[config.mk]
export PLATFORM = asap7
export DESIGN_NAME = jbi_pktin_ctlr
export DESIGN_NICKNAME = d
export VERILOG_FILES = /design/src/rtl/jbi_pktin_ctlr.sv
export SDC_FILE = /design/constraint.sdc
export NUM_CORES = 1
export LEC_CHECK = 0
export ABC_CLOCK_PERIOD_IN_PS = 700
export BUFFER_PORTS_ARGS = -buffer_cell BUFx2_ASAP7_75t_R
export CORE_UTILIZATION = 46
export CORNER = WC
export CTS_CLUSTER_SIZE = 14
export DETAILED_ROUTE_END_ITERATION = 7
export HOLD_SLACK_MARGIN = 12.0
export PLACE_DENSITY_LB_ADDON = 0.05
export SLEW_MARGIN = 20
export SYNTH_ARGS = -nofsm -noshare
export SYNTH_HDL_FRONTEND = slang
export SYNTH_SLANG_ARGS = --single-unit
[constraint.sdc]
# times in ps, capacitances in fF
create_clock -name clk -period 700 [get_ports clk]
set_input_delay 105 -clock clk [delete_from_list [all_inputs] [get_ports clk]]
set_output_delay 105 -clock clk [all_outputs]
set_load 5 [all_outputs]
[src/rtl/jbi_pktin_ctlr.sv]
// JBus inbound packet controller: checks and frames J_AD cycles into sop/eop beat writes.
// Optional parity checking is enabled by defining JBI_PKTIN_PARITY_CHK_EN.
module jbi_pktin_ctlr (
  input  logic         clk,
  input  logic         rst,
  input  logic         in_vld,
  input  logic [7:0]   in_adtype,
  input  logic [127:0] in_ad,
  input  logic [3:0]   in_adp,
  input  logic         inq_full,
  output logic         wr_en,
  output logic         wr_sop,
  output logic         wr_eop,
  output logic [3:0]   wr_type,
  output logic [127:0] wr_data,
  output logic         wr_perr,
  output logic         wr_abort,
  output logic         err_proto,
  output logic         err_parity,
  output logic         err_ovf
);

  // SKIP swallows the data cycles that follow an unknown-type header.
  typedef enum logic [1:0] {IDLE = 2'd0, DATA = 2'd1, SKIP = 2'd2} state_t;

  state_t     state;
  logic [1:0] beats_left;
  logic       drop;

  logic       is_hdr;
  logic       is_dat;
  logic       type_ok;
  logic [2:0] nb;
  logic       nb_zero;
  logic       perr;

  // {legal, data beat count} for each transaction type
  function automatic logic [3:0] type_info(input logic [3:0] t);
    case (t)
      4'h1, 4'h4, 4'h5: return {1'b1, 3'd0};
      4'h2, 4'h6:       return {1'b1, 3'd1};
      4'h3, 4'h7:       return {1'b1, 3'd4};
      default:          return 4'b0000;
    endcase
  endfunction

  assign is_hdr          = (in_adtype[7:6] == 2'b10);
  assign is_dat          = (in_adtype[7:6] == 2'b01);
  assign {type_ok, nb}   = type_info(in_adtype[3:0]);
  assign nb_zero         = (nb == 3'd0);

`ifdef JBI_PKTIN_PARITY_CHK_EN
  // Each lane carries odd parity; an even total over lane plus parity bit is an error.
  function automatic logic lane_err(input logic [127:0] d, input logic [3:0] p);
    logic e;
    e = 1'b0;
    for (int i = 0; i < 4; i++) e = e | ~(^{d[32*i +: 32], p[i]});
    return e;
  endfunction

  assign perr = lane_err(in_ad, in_adp);

  logic unused_bits;
  assign unused_bits = ^in_adtype[5:4];
`else
  assign perr = 1'b0;

  logic unused_bits;
  assign unused_bits = ^{in_adp, in_adtype[5:4]};
`endif

  always_ff @(posedge clk or posedge rst) begin
    if (rst) begin
      state      <= IDLE;
      beats_left <= 2'd0;
      drop       <= 1'b0;
      wr_en      <= 1'b0;
      wr_sop     <= 1'b0;
      wr_eop     <= 1'b0;
      wr_type    <= 4'd0;
      wr_data    <= '0;
      wr_perr    <= 1'b0;
      wr_abort   <= 1'b0;
      err_proto  <= 1'b0;
      err_parity <= 1'b0;
      err_ovf    <= 1'b0;
    end else begin
      wr_en      <= 1'b0;
      wr_sop     <= 1'b0;
      wr_eop     <= 1'b0;
      wr_perr    <= 1'b0;
      wr_abort   <= 1'b0;
      err_proto  <= 1'b0;
      err_parity <= 1'b0;
      err_ovf    <= 1'b0;
      if (in_vld && is_hdr) begin
        // A header inside an open packet voids it; the new header is still taken this cycle.
        if (state == DATA) begin
          err_proto <= 1'b1;
          wr_abort  <= ~drop;
        end
        if (!type_ok) begin
          err_proto  <= 1'b1;
          state      <= SKIP;
          drop       <= 1'b0;
          beats_left <= 2'd0;
        end else begin
          err_parity <= perr;
          beats_left <= nb_zero ? 2'd0 : 2'(nb - 3'd1);
          state      <= nb_zero ? IDLE : DATA;
          drop       <= inq_full & ~nb_zero;
          if (inq_full) begin
            err_ovf <= 1'b1;
          end else begin
            wr_en   <= 1'b1;
            wr_sop  <= 1'b1;
            wr_eop  <= nb_zero;
            wr_type <= in_adtype[3:0];
            wr_data <= in_ad;
            wr_perr <= perr;
          end
        end
      end else if (in_vld && is_dat) begin
        if (state == DATA) begin
          err_parity <= perr;
          if (!drop) begin
            wr_en   <= 1'b1;
            wr_eop  <= (beats_left == 2'd0);
            wr_data <= in_ad;
            wr_perr <= perr;
          end
          if (beats_left == 2'd0) begin
            state <= IDLE;
            drop  <= 1'b0;
          end else begin
            beats_left <= beats_left - 2'd1;
          end
        end else if (state == IDLE) begin
          err_proto <= 1'b1;
        end
      end else if (in_vld || state == DATA) begin
        // Illegal cycle type, or a gap between data beats.
        err_proto <= 1'b1;
        if (state == DATA) begin
          wr_abort   <= ~drop;
          state      <= IDLE;
          drop       <= 1'b0;
          beats_left <= 2'd0;
        end
      end
    end
  end

endmodule
=== Word level (Yosys, flattened, before mapping) ===
Cells that the tools add are included.

* Register bits after elaboration: 143
* Bits of input ports: 144
* Output and inout bits: 140
* Logic and storage cells: 105

* Add/subtract/negate cells: 2
* Eq/ne operators: 17
* Multiplexer cells: 55
* Bitwise logic cells: 4
* Reductions and logical operators: 16

{| class="wikitable"
|+ Operators by type and width
! kind !! count
|-
| 128-bit 2-to-1 mux || 6
|-
| 1-bit 2-to-1 mux || 35
|-
| 2-bit 2-to-1 mux || 13
|-
| 4-bit by 3-bit == test with 1-bit output (second input constant) || 4
|-
| 4-bit case mux with 3 select lines || 1
|-
| 3-bit inequality test (second input constant) || 3
|-
| 4-bit by 2-bit == test with 1-bit output (second input constant) || 2
|-
| 4-bit AND reduction || 2
|-
| 5-bit AND reduction || 1
|-
| 2-bit by 1-bit == test with 1-bit output (second input constant) || 2
|-
| 4-bit by 1-bit == test with 1-bit output (second input constant) || 1
|-
| 2-bit zero test || 2
|-
| 2-bit inequality test (second input constant) || 2
|-
| 2-bit nonzero test || 2
|-
| 2-bit OR reduction || 2
|-
| 2-bit by 1-bit subtractor with 2-bit output (second input constant) || 2
|-
| 3-bit zero test || 1
|-
| 3-bit by 2-bit inequality test with 1-bit output (second input constant) || 1
|-
| 1-bit inverter || 3
|-
| 3-bit AND reduction || 1
|-
| 3-bit nonzero test || 1
|-
| 3-bit OR reduction || 1
|-
| 2-bit == test (second input constant) || 1
|-
| 1-bit logical AND || 2
|-
| 3 further kinds || 3
|}

=== Logic depth before layout (Yosys ltp) ===
Gate-level depths: netlist of the first run.

* Depth after elaboration: 8
* Mapped depth: 7
* Gate-level depth less buffers: 5

=== Least setup slack after synthesis of the first run ===
No wires, ideal clock.

* Kind: input port to flip-flop
* From: in in_adtype[1]
* To: reg wr_data[26]
* Setup time: 34.0 ps
* Data arrival time: 380.1 ps
* Required time: 666.0 ps
* Setup slack: 285.8 ps
* Cell stages on the path: 6
* Path buffers: 2
* Path through: NOR3x1 > OR5x1 > INVx3 > BUFx2 > BUFx2 > OA22x2

* Longest elaborated chain between the ends: 5
* Elaborated cells on any way between the ends: 13
* Those cells by class: 8 x eq/ne; 1 x mux; 4 x reduce/logical

{| class="wikitable"
|+ RTL lines
! what !! line !! text
|-
| start: declaration || 7 || <nowiki>input logic [7:0] in_adtype,</nowiki>
|-
| 4-bit by 1-bit == test with 1-bit output, or another cell as far along || 39 || <nowiki>case (t)</nowiki>
|-
| 3-bit OR reduction / 2-bit OR reduction (equally long branches) || 39 ||
|-
| 4-bit case mux with 3 select lines * || 39 ||
|-
| 2-bit inequality test (no line) * || n/a ||
|-
| 5-bit AND reduction (no line) * || n/a ||
|-
| end signal: assignment || 119 || <nowiki>wr_data <= in_ad;</nowiki>
|-
| end signal: assignment || 129 || <nowiki>wr_data <= in_ad;</nowiki>
|-
| end: declaration || 15 || <nowiki>output logic [127:0] wr_data,</nowiki>
|}

Mark *: on every way between the ends. The rest lies on a longest branch, timed or not.
A chain may end at the register's enable or synchronous reset.

=== Final worst setup path of the first run ===
* From: reg state[0]
* To: reg wr_data[65]

* Longest elaborated chain between the ends: 3

{| class="wikitable"
|+ RTL lines
! what !! line !! text
|-
| start: declaration || 26 || <nowiki>state_t state;</nowiki>
|-
| start signal: assignment || 110 || <nowiki>state <= nb_zero ? IDLE : DATA;</nowiki>
|-
| 2-bit by 1-bit == test with 1-bit output || 124 || <nowiki>if (state == DATA) begin</nowiki>
|-
| 2-bit nonzero test (no line) || n/a ||
|-
| 5-bit AND reduction (no line) || n/a ||
|}

Every way passes these cells.

==> results of run 1 <==
## kinds of logic (layout without fill, tap and decap cells)
logic type | after synthesis | count (layout) | synth area share
AOI/OAI and AO/OA | 271 | 271 | 0.312
DFF | 143 | 143 | 0.536
buffers and inverters | 209 | 599 | 0.130
and+or+nand+nor | 22 | 22 | 0.0205
other | 2 | 145 | 0.000866
## state kept, by name, summed over array words and instances, names as in the netlist
signal / cells
wr_data: 128
wr_type: 4
beats_left: 2
state: 2
drop: 1
err_ovf: 1
err_proto: 1
wr_abort: 1
wr_en: 1
wr_eop: 1
wr_sop: 1
## synthesized netlist by cell type
library cell | instances | area share
AND2x2 | 4 | 0.0035
AND3x1 | 4 | 0.0035
AND4x1 | 2 | 0.0020
AO21x1 | 131 | 0.11
AO221x1 | 1 | 0.0014
AO22x1 | 2 | 0.0026
AOI21x1 | 2 | 0.0023
AOI22x1 | 1 | 0.0014
BUFx12f | 11 | 0.029
BUFx2 | 45 | 0.032
BUFx3 | 1 | 0.00087
BUFx6f | 2 | 0.0029
DFFASRHQNx1 | 143 | 0.54
INVx1 | 149 | 0.064
INVx3 | 1 | 0.00072
NAND2x1 | 3 | 0.0026
NOR2x1 | 1 | 0.00087
NOR3x1 | 1 | 0.0016
OA21x2 | 4 | 0.0040
OA22x2 | 128 | 0.18
OAI21x1 | 2 | 0.0023
OR2x2 | 3 | 0.0026
OR3x1 | 2 | 0.0017
OR4x1 | 1 | 0.0010
OR5x1 | 1 | 0.0012
TIEHIx1 | 1 | 0.00043
TIELOx1 | 1 | 0.00043
## area by class of cell
cell class / instances / area (um^2) / share of cell area
clock buffers: 21 / 3.92 / 0.0280
flip-flops and latches: 143 / 54.2 / 0.386
tie cells: 145 / 6.34 / 0.0452
multi-input cells: 293 / 33.6 / 0.240
well taps: 108 / 3.15 / 0.0224
clock inverters: 11 / 0.991 / 0.00707
inverters: 150 / 6.68 / 0.0476
repair buffers: 417 / 31.4 / 0.224
## how the worst max path moves through the flow
stage,from,to
after floorplan,rst,beats_left[0]$_DFFE_PP0P_
after global placement,in_vld,wr_data[78]$_DFFE_PP0P_
after detailed placement,in_vld,wr_data[78]$_DFFE_PP0P_
after CTS,state[0]$_DFFE_PP0P_,wr_data[83]$_DFFE_PP0P_
after global routing,state[0]$_DFFE_PP0P_,wr_data[65]$_DFFE_PP0P_
final,state[0]$_DFFE_PP0P_,wr_data[65]$_DFFE_PP0P_
## power by group through the flow
stage	logic, W	clock network, W	registers, W
finish	0.000398	0.000175	0.000287
global route	0.000415	0.000183	0.000289
CTS	0.000392	0.000177	0.000287
detailed placement	0.000388	0	0.000291
global placement	0.000388	0	0.000290
floorplan	0.000294	0	0.000290
## per-stage QoR
stage          hold WS [ps]  std cells  utilization
2_1_floorplan           103        790            -
3_3_place_gp            101       1124        0.582
3_5_place_dp           99.7       1124        0.582
4_1_cts                12.0       1195        0.618
5_1_grt                13.6       1288        0.653
6_report               21.2       1288        0.653
## layer usage
metal,vias up,track usage
M4,167,0.0498
M3,583,0.180
M1,3056,-
M2,4359,0.225
M5,0,0.0517
M6,0,0
M7,-,0
## worst register-to-register path: cells and delay by family, from the launching register on
family / cells / stage delay (ps)
compound gates: 2 / 103
flops: 1 / 98
simple gates: 1 / 105
buf+inv: 2 / 159
==> flow_metrics.env, run 1 <==
export IMPL_final_nets=1311
export IMPL_cp_arrival_ps=587
export IMPL_ys_seq_area_frac=0.536
export IMPL_grt_overflow=0
export IMPL_grt_pass1_wl_um=3650
export IMPL_start_util=0.470
export IMPL_power_density_nw_per_um2=6120
export IMPL_comb_power_share=0.463
export IMPL_rows=54
export IMPL_cts_buffers=17
export IMPL_timing_critical_path_buf_inv=2
export IMPL_drc=0
export IMPL_die_w_um=16.8
export IMPL_cts_tree="built"
export IMPL_p_int_w=0.000543
export IMPL_swShare=0.367
export IMPL_postSynthRegisterBits=143
export IMPL_critical_path_slowest_cell="BUFx5"
export IMPL_die_h_um=16.8
export IMPL_rsz0062_at_grt="false"
export IMPL_dpl_cell_area_um2=125
export IMPL_tns_ps=0
export IMPL_crit_type="register to register"
export IMPL_cts_setup_buffers=0
export IMPL_place_gp_congestion=0.549
export IMPL_clock_latency_ps=124
export IMPL_setup_slack_ps=202
export IMPL_cts_num_sinks=143
export IMPL_areaGrowthSynthToFinish_pct=38.8
export IMPL_netlist_area_um2=101
export IMPL_grtUsageTotal=0.101
export IMPL_layout_common_cells="BUFx2 (407), INVx1 (148), DFFASRHQNx1 (143), TIEHIx1 (143), AO21x1 (131)"
export IMPL_min_period_ps=498
export IMPL_synthCells=647
export IMPL_cp_top_family="buffers and inverters"
export IMPL_drt_wl_total_um=2450
export IMPL_io_buffers=275
export IMPL_fmaxAchievable_ghz=2.01
export IMPL_leakage_nw=1270
export IMPL_ir_worst_vdd_mv=2.15
export IMPL_synth_cell_types=27
export IMPL_finalMaxSlewViolations=0
export IMPL_ant_nets=0
export IMPL_stdcell_area_um2=140
export IMPL_avgSynthCellArea_um2=0.156
export IMPL_maxCapViolCount=0
export IMPL_n_fill_cell=1203
export IMPL_switchingPower_w=0.000315
export IMPL_ios=284
export IMPL_fin_crit_sh=0.711
export IMPL_ys_warn_count=1
export IMPL_maxSlewHeadroom=0.407
export IMPL_clock_power_share=0.203
export IMPL_p_total_w=0.000859
export IMPL_die_area_um2=283
export IMPL_worstMarginPinSlew_ps=190
export IMPL_final_common_cell="BUFx2"
export IMPL_clk_pin_slew_ps=23
export IMPL_dp_slack_ps=169
export IMPL_wl_m2_um=852
export IMPL_highest_layer="M5"
export IMPL_drtPass1Iterations=4
export IMPL_drive_above_1_share=0.500
export IMPL_cp_num_cells=5
export IMPL_wl_m4_um=311
export IMPL_r2r_cells=5
export IMPL_outcome="completed"
export IMPL_htree_num_levels=4
export IMPL_vias=8165
export IMPL_vias_per_cell=6.34
export IMPL_drt_initial_drc_count=230
export IMPL_grt_pass1_vias=7072
export IMPL_end_kind="register"
export IMPL_dr_wl_m3_um=1150
export IMPL_sequentialPowerShare=0.334
export IMPL_clockRootBuffer="BUFx4"
export IMPL_min_path_type="primary input to async pin"
export IMPL_start_kind="register"
export IMPL_fin_worst_skew_ps=9.24
export IMPL_antennaDiodeCount=0
export IMPL_hold_viol=0
export IMPL_grt_max_degree=92
export IMPL_cts_buffer_depth=2
export IMPL_reg2reg_to="wr_data[65]$_DFFE_PP0P_"
export IMPL_holdBufCountCts=39
export IMPL_critPathMaxStageDelay_ps=118
export IMPL_ff2ff_setup_slack_ps=202
export IMPL_regToRegStartpoint="state[0]$_DFFE_PP0P_"
export IMPL_cts_resized=0
export IMPL_cp_cell_sequence="INVx1 -> AND3x1 -> BUFx5 -> AO21x1 -> OA22x2"
export IMPL_setup_viol=0
export IMPL_cp_max_fo=64
export IMPL_avgRoutedWirePerCell_um=1.90
export IMPL_crit_required_ps=789
export IMPL_hpwl_um=1580
export IMPL_coreArea_um2=215
(Power assumes the default switching activity.)
==> run 2, diff against run 1 <==
ABC_CLOCK_PERIOD_IN_PS = 405   (was 700)
clock period = 405 ps   (was 700 ps; I/O delays follow)
==> run 2 against run 1 <==
  * Via count grew 9.8%
  * Sequential cell count is the same
  * Clock skew shrank 2.0 ps
  * Sequential share of layout area shrank 3.2 points
  * Design area grew 9.0%
  * Critical path type unchanged
  * Non-clock buffer count grew 164
  * Global-route usage grew 1.1 points
  * Core utilization grew 5.9 points
  * Clock power grew 77%
  * Clock-buffer cell count grew 2
==> flow_metrics.env, run 2 (synthesis gave the netlist of run 1 again) <==
export IMPL_outcome="completed"
export IMPL_rows=54
export IMPL_crit_start="state[0]$_DFFE_PP0P_"
export IMPL_rsz0062_at_grt="false"
export IMPL_grt_pass1_wl_um=4090
export IMPL_fmaxAchievable_ghz=2.62
export IMPL_min_path_type="primary input to register"
export IMPL_reg2reg_to="wr_data[95]$_DFFE_PP0P_"
export IMPL_hpwl_um=1740
export IMPL_drc=0
export IMPL_top_regs="wr_data: 128 flops, wr_type: 4 flops"
export IMPL_power_density_nw_per_um2=9920
export IMPL_ff2ff_setup_slack_ps=23
export IMPL_place_gp_congestion=0.548
export IMPL_drtPass1Iterations=4
export IMPL_crit_required_ps=494
export IMPL_final_util=0.712
export IMPL_start_util=0.470
export IMPL_dp_slack_ps=5.12
export IMPL_clockRootBuffer="BUFx4"
export IMPL_fin_crit_sh=0.942
export IMPL_finalMaxSlewViolations=0
export IMPL_htree_num_levels=4
export IMPL_vias_per_cell=6.18
export IMPL_regMostFlops="wr_data"
export IMPL_maxCapViolCount=0
export IMPL_final_nets=1475
export IMPL_cts_buffer_depth=2
export IMPL_min_period_ps=382
export IMPL_crit_end="wr_data[95]$_DFFE_PP0P_"
export IMPL_regToRegStartpoint="state[0]$_DFFE_PP0P_"
export IMPL_cts_buffers=17
export IMPL_p_total_w=0.00152
export IMPL_final_common_cell="BUFx2"
export IMPL_grt_max_degree=57
export IMPL_areaGrowthSynthToFinish_pct=51.3
export IMPL_setup_slack_ps=23.4
export IMPL_cts_num_sinks=143
export IMPL_antennaDiodeCount=0
export IMPL_clock_latency_ps=122
export IMPL_io_buffers=275
export IMPL_drive_above_1_share=0.560
export IMPL_drt_wl_total_um=2640
export IMPL_grt_overflow=0
export IMPL_start_kind="register"
export IMPL_setup_viol=0
export IMPL_tns_ps=0
export IMPL_ir_worst_vdd_mv=3.47
export IMPL_layout_common_cells="BUFx2 (556), INVx1 (148), DFFASRHQNx1 (143), TIEHIx1 (143), AO21x1 (131)"
export IMPL_avgRoutedWirePerCell_um=1.82
export IMPL_r2r_cells=5
export IMPL_crit_type="register to register"
export IMPL_fin_worst_skew_ps=7.22
export IMPL_die_w_um=16.8
export IMPL_worstMarginPinSlew_ps=153
export IMPL_stdcell_area_um2=153
export IMPL_dpl_cell_area_um2=128
export IMPL_cts_setup_buffers=0
export IMPL_cts_tree="built"
export IMPL_largest_reg_flops=128
export IMPL_cp_max_fo=56
export IMPL_leakage_nw=1480
export IMPL_holdBufCountCts=238
export IMPL_drt_initial_drc_count=182
export IMPL_cts_resized=0
export IMPL_die_h_um=16.8
export IMPL_hold_viol=0
export IMPL_end_kind="register"
export IMPL_n_fill_cell=1185
export IMPL_grtUsageTotal=0.112
export IMPL_vias=8966
export IMPL_die_area_um2=283
export IMPL_grt_pass1_vias=8465
export IMPL_ant_nets=0
export IMPL_ios=284
export IMPL_clk_pin_slew_ps=23
export IMPL_maxSlewHeadroom=0.523
export IMPL_coreArea_um2=215
export IMPL_cp_arrival_ps=471
[run 2: cell types whose count changed in the layout (fill, tap and decap cells not counted), sizes merged]
cell / change
INV: -4
BUF: +166
[run 2: power by group]
group	switching, W	internal, W	total (W)
sequential	0.0000298	0.000465	0.000495
clock	0.000127	0.000183	0.000310
combinational	0.000389	0.000322	0.000712
total	0.000546	0.000971	0.00152
[run 2: routing by layer]
layer	vias to the layer above	wire [um]	global-route usage
M7	-	0	0
M6	0	0	0
M5	0	154	0.0467
M4	173	345	0.0412
M3	694	1280	0.224
M2	4717	865	0.240
M1	3382	-	-
[run 2: worst min path at each step]
stage / startpoint / end / slack (ps) / depth (start not counted)
floorplan: inq_full / err_ovf$_DFF_PP0_ / 66 / 2
global placement: inq_full / err_ovf$_DFF_PP0_ / 100 / 3
detailed placement: inq_full / err_ovf$_DFF_PP0_ / 101 / 3
CTS: in_ad[110] / wr_data[110]$_DFFE_PP0P_ / -29 / 2
global route: in_ad[115] / wr_data[115]$_DFFE_PP0P_ / 15 / 4
finish: in_adtype[2] / wr_type[2]$_DFFE_PP0P_ / 24 / 4
[run 2: per-stage QoR]
stage / hold WS, ps / std cells
6_report: 24.0 / 1450
5_1_grt: 14.7 / 1450
4_1_cts: -28.9 / 1420
3_5_place_dp: 101 / 1152
3_3_place_gp: 100 / 1152
2_1_floorplan: 66.3 / 790
[run 2: area by class of cell]
cell class | instances | area [um^2] | share of cell area
clock buffer | 23 | 4.43 | 0.0290
clock inverter | 7 | 0.598 | 0.00391
inverter | 150 | 6.68 | 0.0437
multi-input combinational | 293 | 33.6 | 0.220
sequential | 143 | 54.2 | 0.354
tap | 108 | 3.15 | 0.0206
tie | 145 | 6.34 | 0.0415
timing repair buffer | 581 | 43.9 | 0.287
[run 2: critical path: stages, from the launching register on]
cell and delay (ps):
DFFASRHQNx1 96, INVx1 25, AND3x1 59, BUFx6f 72
AO21x1 46, OA22x2 35
==> run 3, diff against run 2 <==
ABC_AREA = 1   (was not set)
CORE_UTILIZATION = 47   (was 46)
==> run 3 against run 2 <==
  * First-iteration DRC count fell by 16%
  * Register-to-register slack got worse by 12 ps
  * Sequential cell count stayed put
  * Total power increased by 17%
  * Global-route usage down 0.43 points
==> flow_metrics.env, run 3 <==
export IMPL_outcome="completed"
export IMPL_crit_required_ps=496
export IMPL_cts_num_sinks=143
export IMPL_synthXorXnorAreaFrac=0
export IMPL_start_kind="register"
export IMPL_grt_util_m4=0.0323
export IMPL_clk_pin_slew_ps=24
export IMPL_m3_usage=0.217
export IMPL_drtPass1Iterations=3
export IMPL_reg2reg_to="wr_data[79]$_DFFE_PP0P_"
export IMPL_start_util=0.475
export IMPL_hold_viol=0
export IMPL_hold_path_endpoint="wr_data[10]$_DFFE_PP0P_"
export IMPL_rsz0062_at_grt="false"
export IMPL_coreArea_um2=273
export IMPL_fmaxAchievable_ghz=2.54
export IMPL_areaGrowthSynthToFinish_pct=40.8
export IMPL_end_kind="register"
export IMPL_final_common_cell="BUFx2"
export IMPL_multiInputGateArea_um2=59.1
export IMPL_grt_overflow=0
export IMPL_ys_warn_count=1
export IMPL_grt_max_degree=67
export IMPL_ff_latch_area_um2=54.2
export IMPL_synth_comb_area_leader="compound AO/OA/AOI/OAI gates"
export IMPL_min_path_cells=5
export IMPL_synth_adder_area_share=0
export IMPL_hpwl_um=2140
export IMPL_yosysTopAreaCell="DFFASRHQNx1"
export IMPL_clockRootBuffer="BUFx4"
export IMPL_top_regs="wr_data: 128 flops, wr_type: 4 flops"
export IMPL_antennaDiodeCount=0
export IMPL_ir_worst_vdd_mv=6.05
export IMPL_leakage_nw=1860
export IMPL_cts_tree="built"
export IMPL_tns_ps=0
export IMPL_ant_nets=0
export IMPL_vias_per_cell=6.14
export IMPL_synth_top_cell_area_share=0.418
export IMPL_maxSlewHeadroom=0.457
export IMPL_power_density_nw_per_um2=9760
export IMPL_drt_initial_drc_count=152
export IMPL_grtUsageTotal=0.108
export IMPL_synth_commonest_cells="INVx1 (151), DFFASRHQNx1 (143), AOI21x1 (130)"
export IMPL_setup_viol=0
export IMPL_grt_m2_usage=0.250
export IMPL_busiest_layer="M2"
export IMPL_die_h_um=18.6
export IMPL_fin_worst_skew_ps=8.26
export IMPL_finalMaxSlewViolations=0
export IMPL_drc=0
export IMPL_synth_simple_area_share=0.154
export IMPL_synthTopCellsByArea="DFFASRHQNx1 (42%), AOI211x1 (17%), AOI21x1 (12%)"
export IMPL_synth_compound_area_frac=0.302
export IMPL_n_fill_cell=1487
export IMPL_final_util=0.669
export IMPL_netlist_area_um2=130
export IMPL_drt_wl_total_um=3040
export IMPL_io_buffers=275
export IMPL_ys_seq_area_frac=0.418
export IMPL_p_total_w=0.00178
export IMPL_clock_latency_ps=124
export IMPL_min_period_ps=394
export IMPL_min_from="in_ad[10]"
export IMPL_die_w_um=18.6
export IMPL_grt_pass1_wl_um=4840
export IMPL_worstMarginPinSlew_ps=174
export IMPL_grt_pass1_vias=9838
export IMPL_yosysMostFrequentCell="INVx1"
export IMPL_rows=61
export IMPL_cts_setup_buffers=0
export IMPL_drive_above_1_share=0.501
export IMPL_async_reset_ff_frac=1.00
export IMPL_fin_crit_sh=0.973
export IMPL_final_nets=1651
export IMPL_maxCapViolCount=0
export IMPL_synth_flop_cell="DFFASRHQNx1"
export IMPL_avgSynthCellArea_um2=0.162
export IMPL_r2r_cells=7
export IMPL_min_path_type="primary input to register"
export IMPL_cts_buffers=17
export IMPL_htree_num_levels=4
export IMPL_crit_type="register to register"
export IMPL_place_gp_congestion=0.542
export IMPL_synthCells=799
export IMPL_synth_cell_types=25
export IMPL_die_area_um2=347
export IMPL_cts_buffer_depth=2
export IMPL_ios=284
export IMPL_vias=10100
export IMPL_crit_start="state[0]$_DFFE_PP0P_"
export IMPL_cp_max_fo=18
export IMPL_largest_reg_flops=128
export IMPL_layout_common_cells="BUFx2 (576), INVx1 (150), DFFASRHQNx1 (143), TIEHIx1 (143), AOI21x1 (130)"
export IMPL_avgRoutedWirePerCell_um=1.85
export IMPL_cp_arrival_ps=485
export IMPL_postSynthRegisterBits=143
export IMPL_ff2ff_setup_slack_ps=11
export IMPL_regToRegStartpoint="state[0]$_DFFE_PP0P_"
export IMPL_regMostFlops="wr_data"
run 3: report_power, final:
part	internal [W]	switching, W	leakage, nW	total (W)
clock network	0.000154	0.000139	90.1	0.000293
registers	0.000532	0.0000383	361	0.000570
logic	0.000314	0.000604	1400	0.000919
run 3: final cells by class:
type,instances,share of cell area
Multi-Input combinational cell,428,0.324
Sequential cell,143,0.297
Timing Repair Buffer,619,0.262
Inverter,153,0.0379
Tie cell,145,0.0347
Clock buffer,20,0.0196
Tap cell,122,0.0195
Clock inverter,12,0.00591
run 3: worst max-delay path by stage:
stage                     cells past startpoint                   endpoint  slack, ps
after global placement                        7    wr_data[43]$_DFFE_PP0P_          7
after detailed placement                      7    wr_data[54]$_DFFE_PP0P_          2
final                                         7    wr_data[79]$_DFFE_PP0P_         11
after CTS                                     6   wr_data[113]$_DFFE_PP0P_        0.4
after floorplan                               1  beats_left[0]$_DFFE_PP0P_         17
after global routing                          7    wr_data[99]$_DFFE_PP0P_        0.6
run 3: routing by layer:
metal / up-vias / wire [um]
M1: 3858 / -
M2: 5484 / 1100
M3: 572 / 1500
M4: 167 / 298
M5: 0 / 135
M6: 0 / 0
M7: - / 0
run 3: logic make-up after synthesis:
group                  Yosys count
DFF                            143
buffers and inverters          226
other                            2
and+or+nand+nor                157
AOI/OAI and AO/OA              271
run 3: critical path, stage by stage, from the launching register on:
cell         delay, ps
DFFASRHQNx1         98
INVx1               32
NAND3x1             25
NOR2x2              42
BUFx6f              49
BUFx6f              47
AOI211x1            36
NOR2x2              19
run 3: stage by stage:
step           area, um^2  worst slack (ps)  hold WS [ps]  std cells
6_report              183              11.0          16.7       1642
5_1_grt               183             0.557          12.2       1642
4_1_cts               181             0.417          11.8       1628
3_5_place_dp          157              1.97          82.7       1324
3_3_place_gp          157              7.07          83.5       1324
2_1_floorplan         136              17.3          51.7        942
run 3: repair_timing:
action                                  in CTS  in global routing
endpoints found under the setup margin      10                 78
endpoints found under the hold margin      198                 14
resized for setup                            1                  4
hold buffers                               272                 14
cloned                                       0                  0
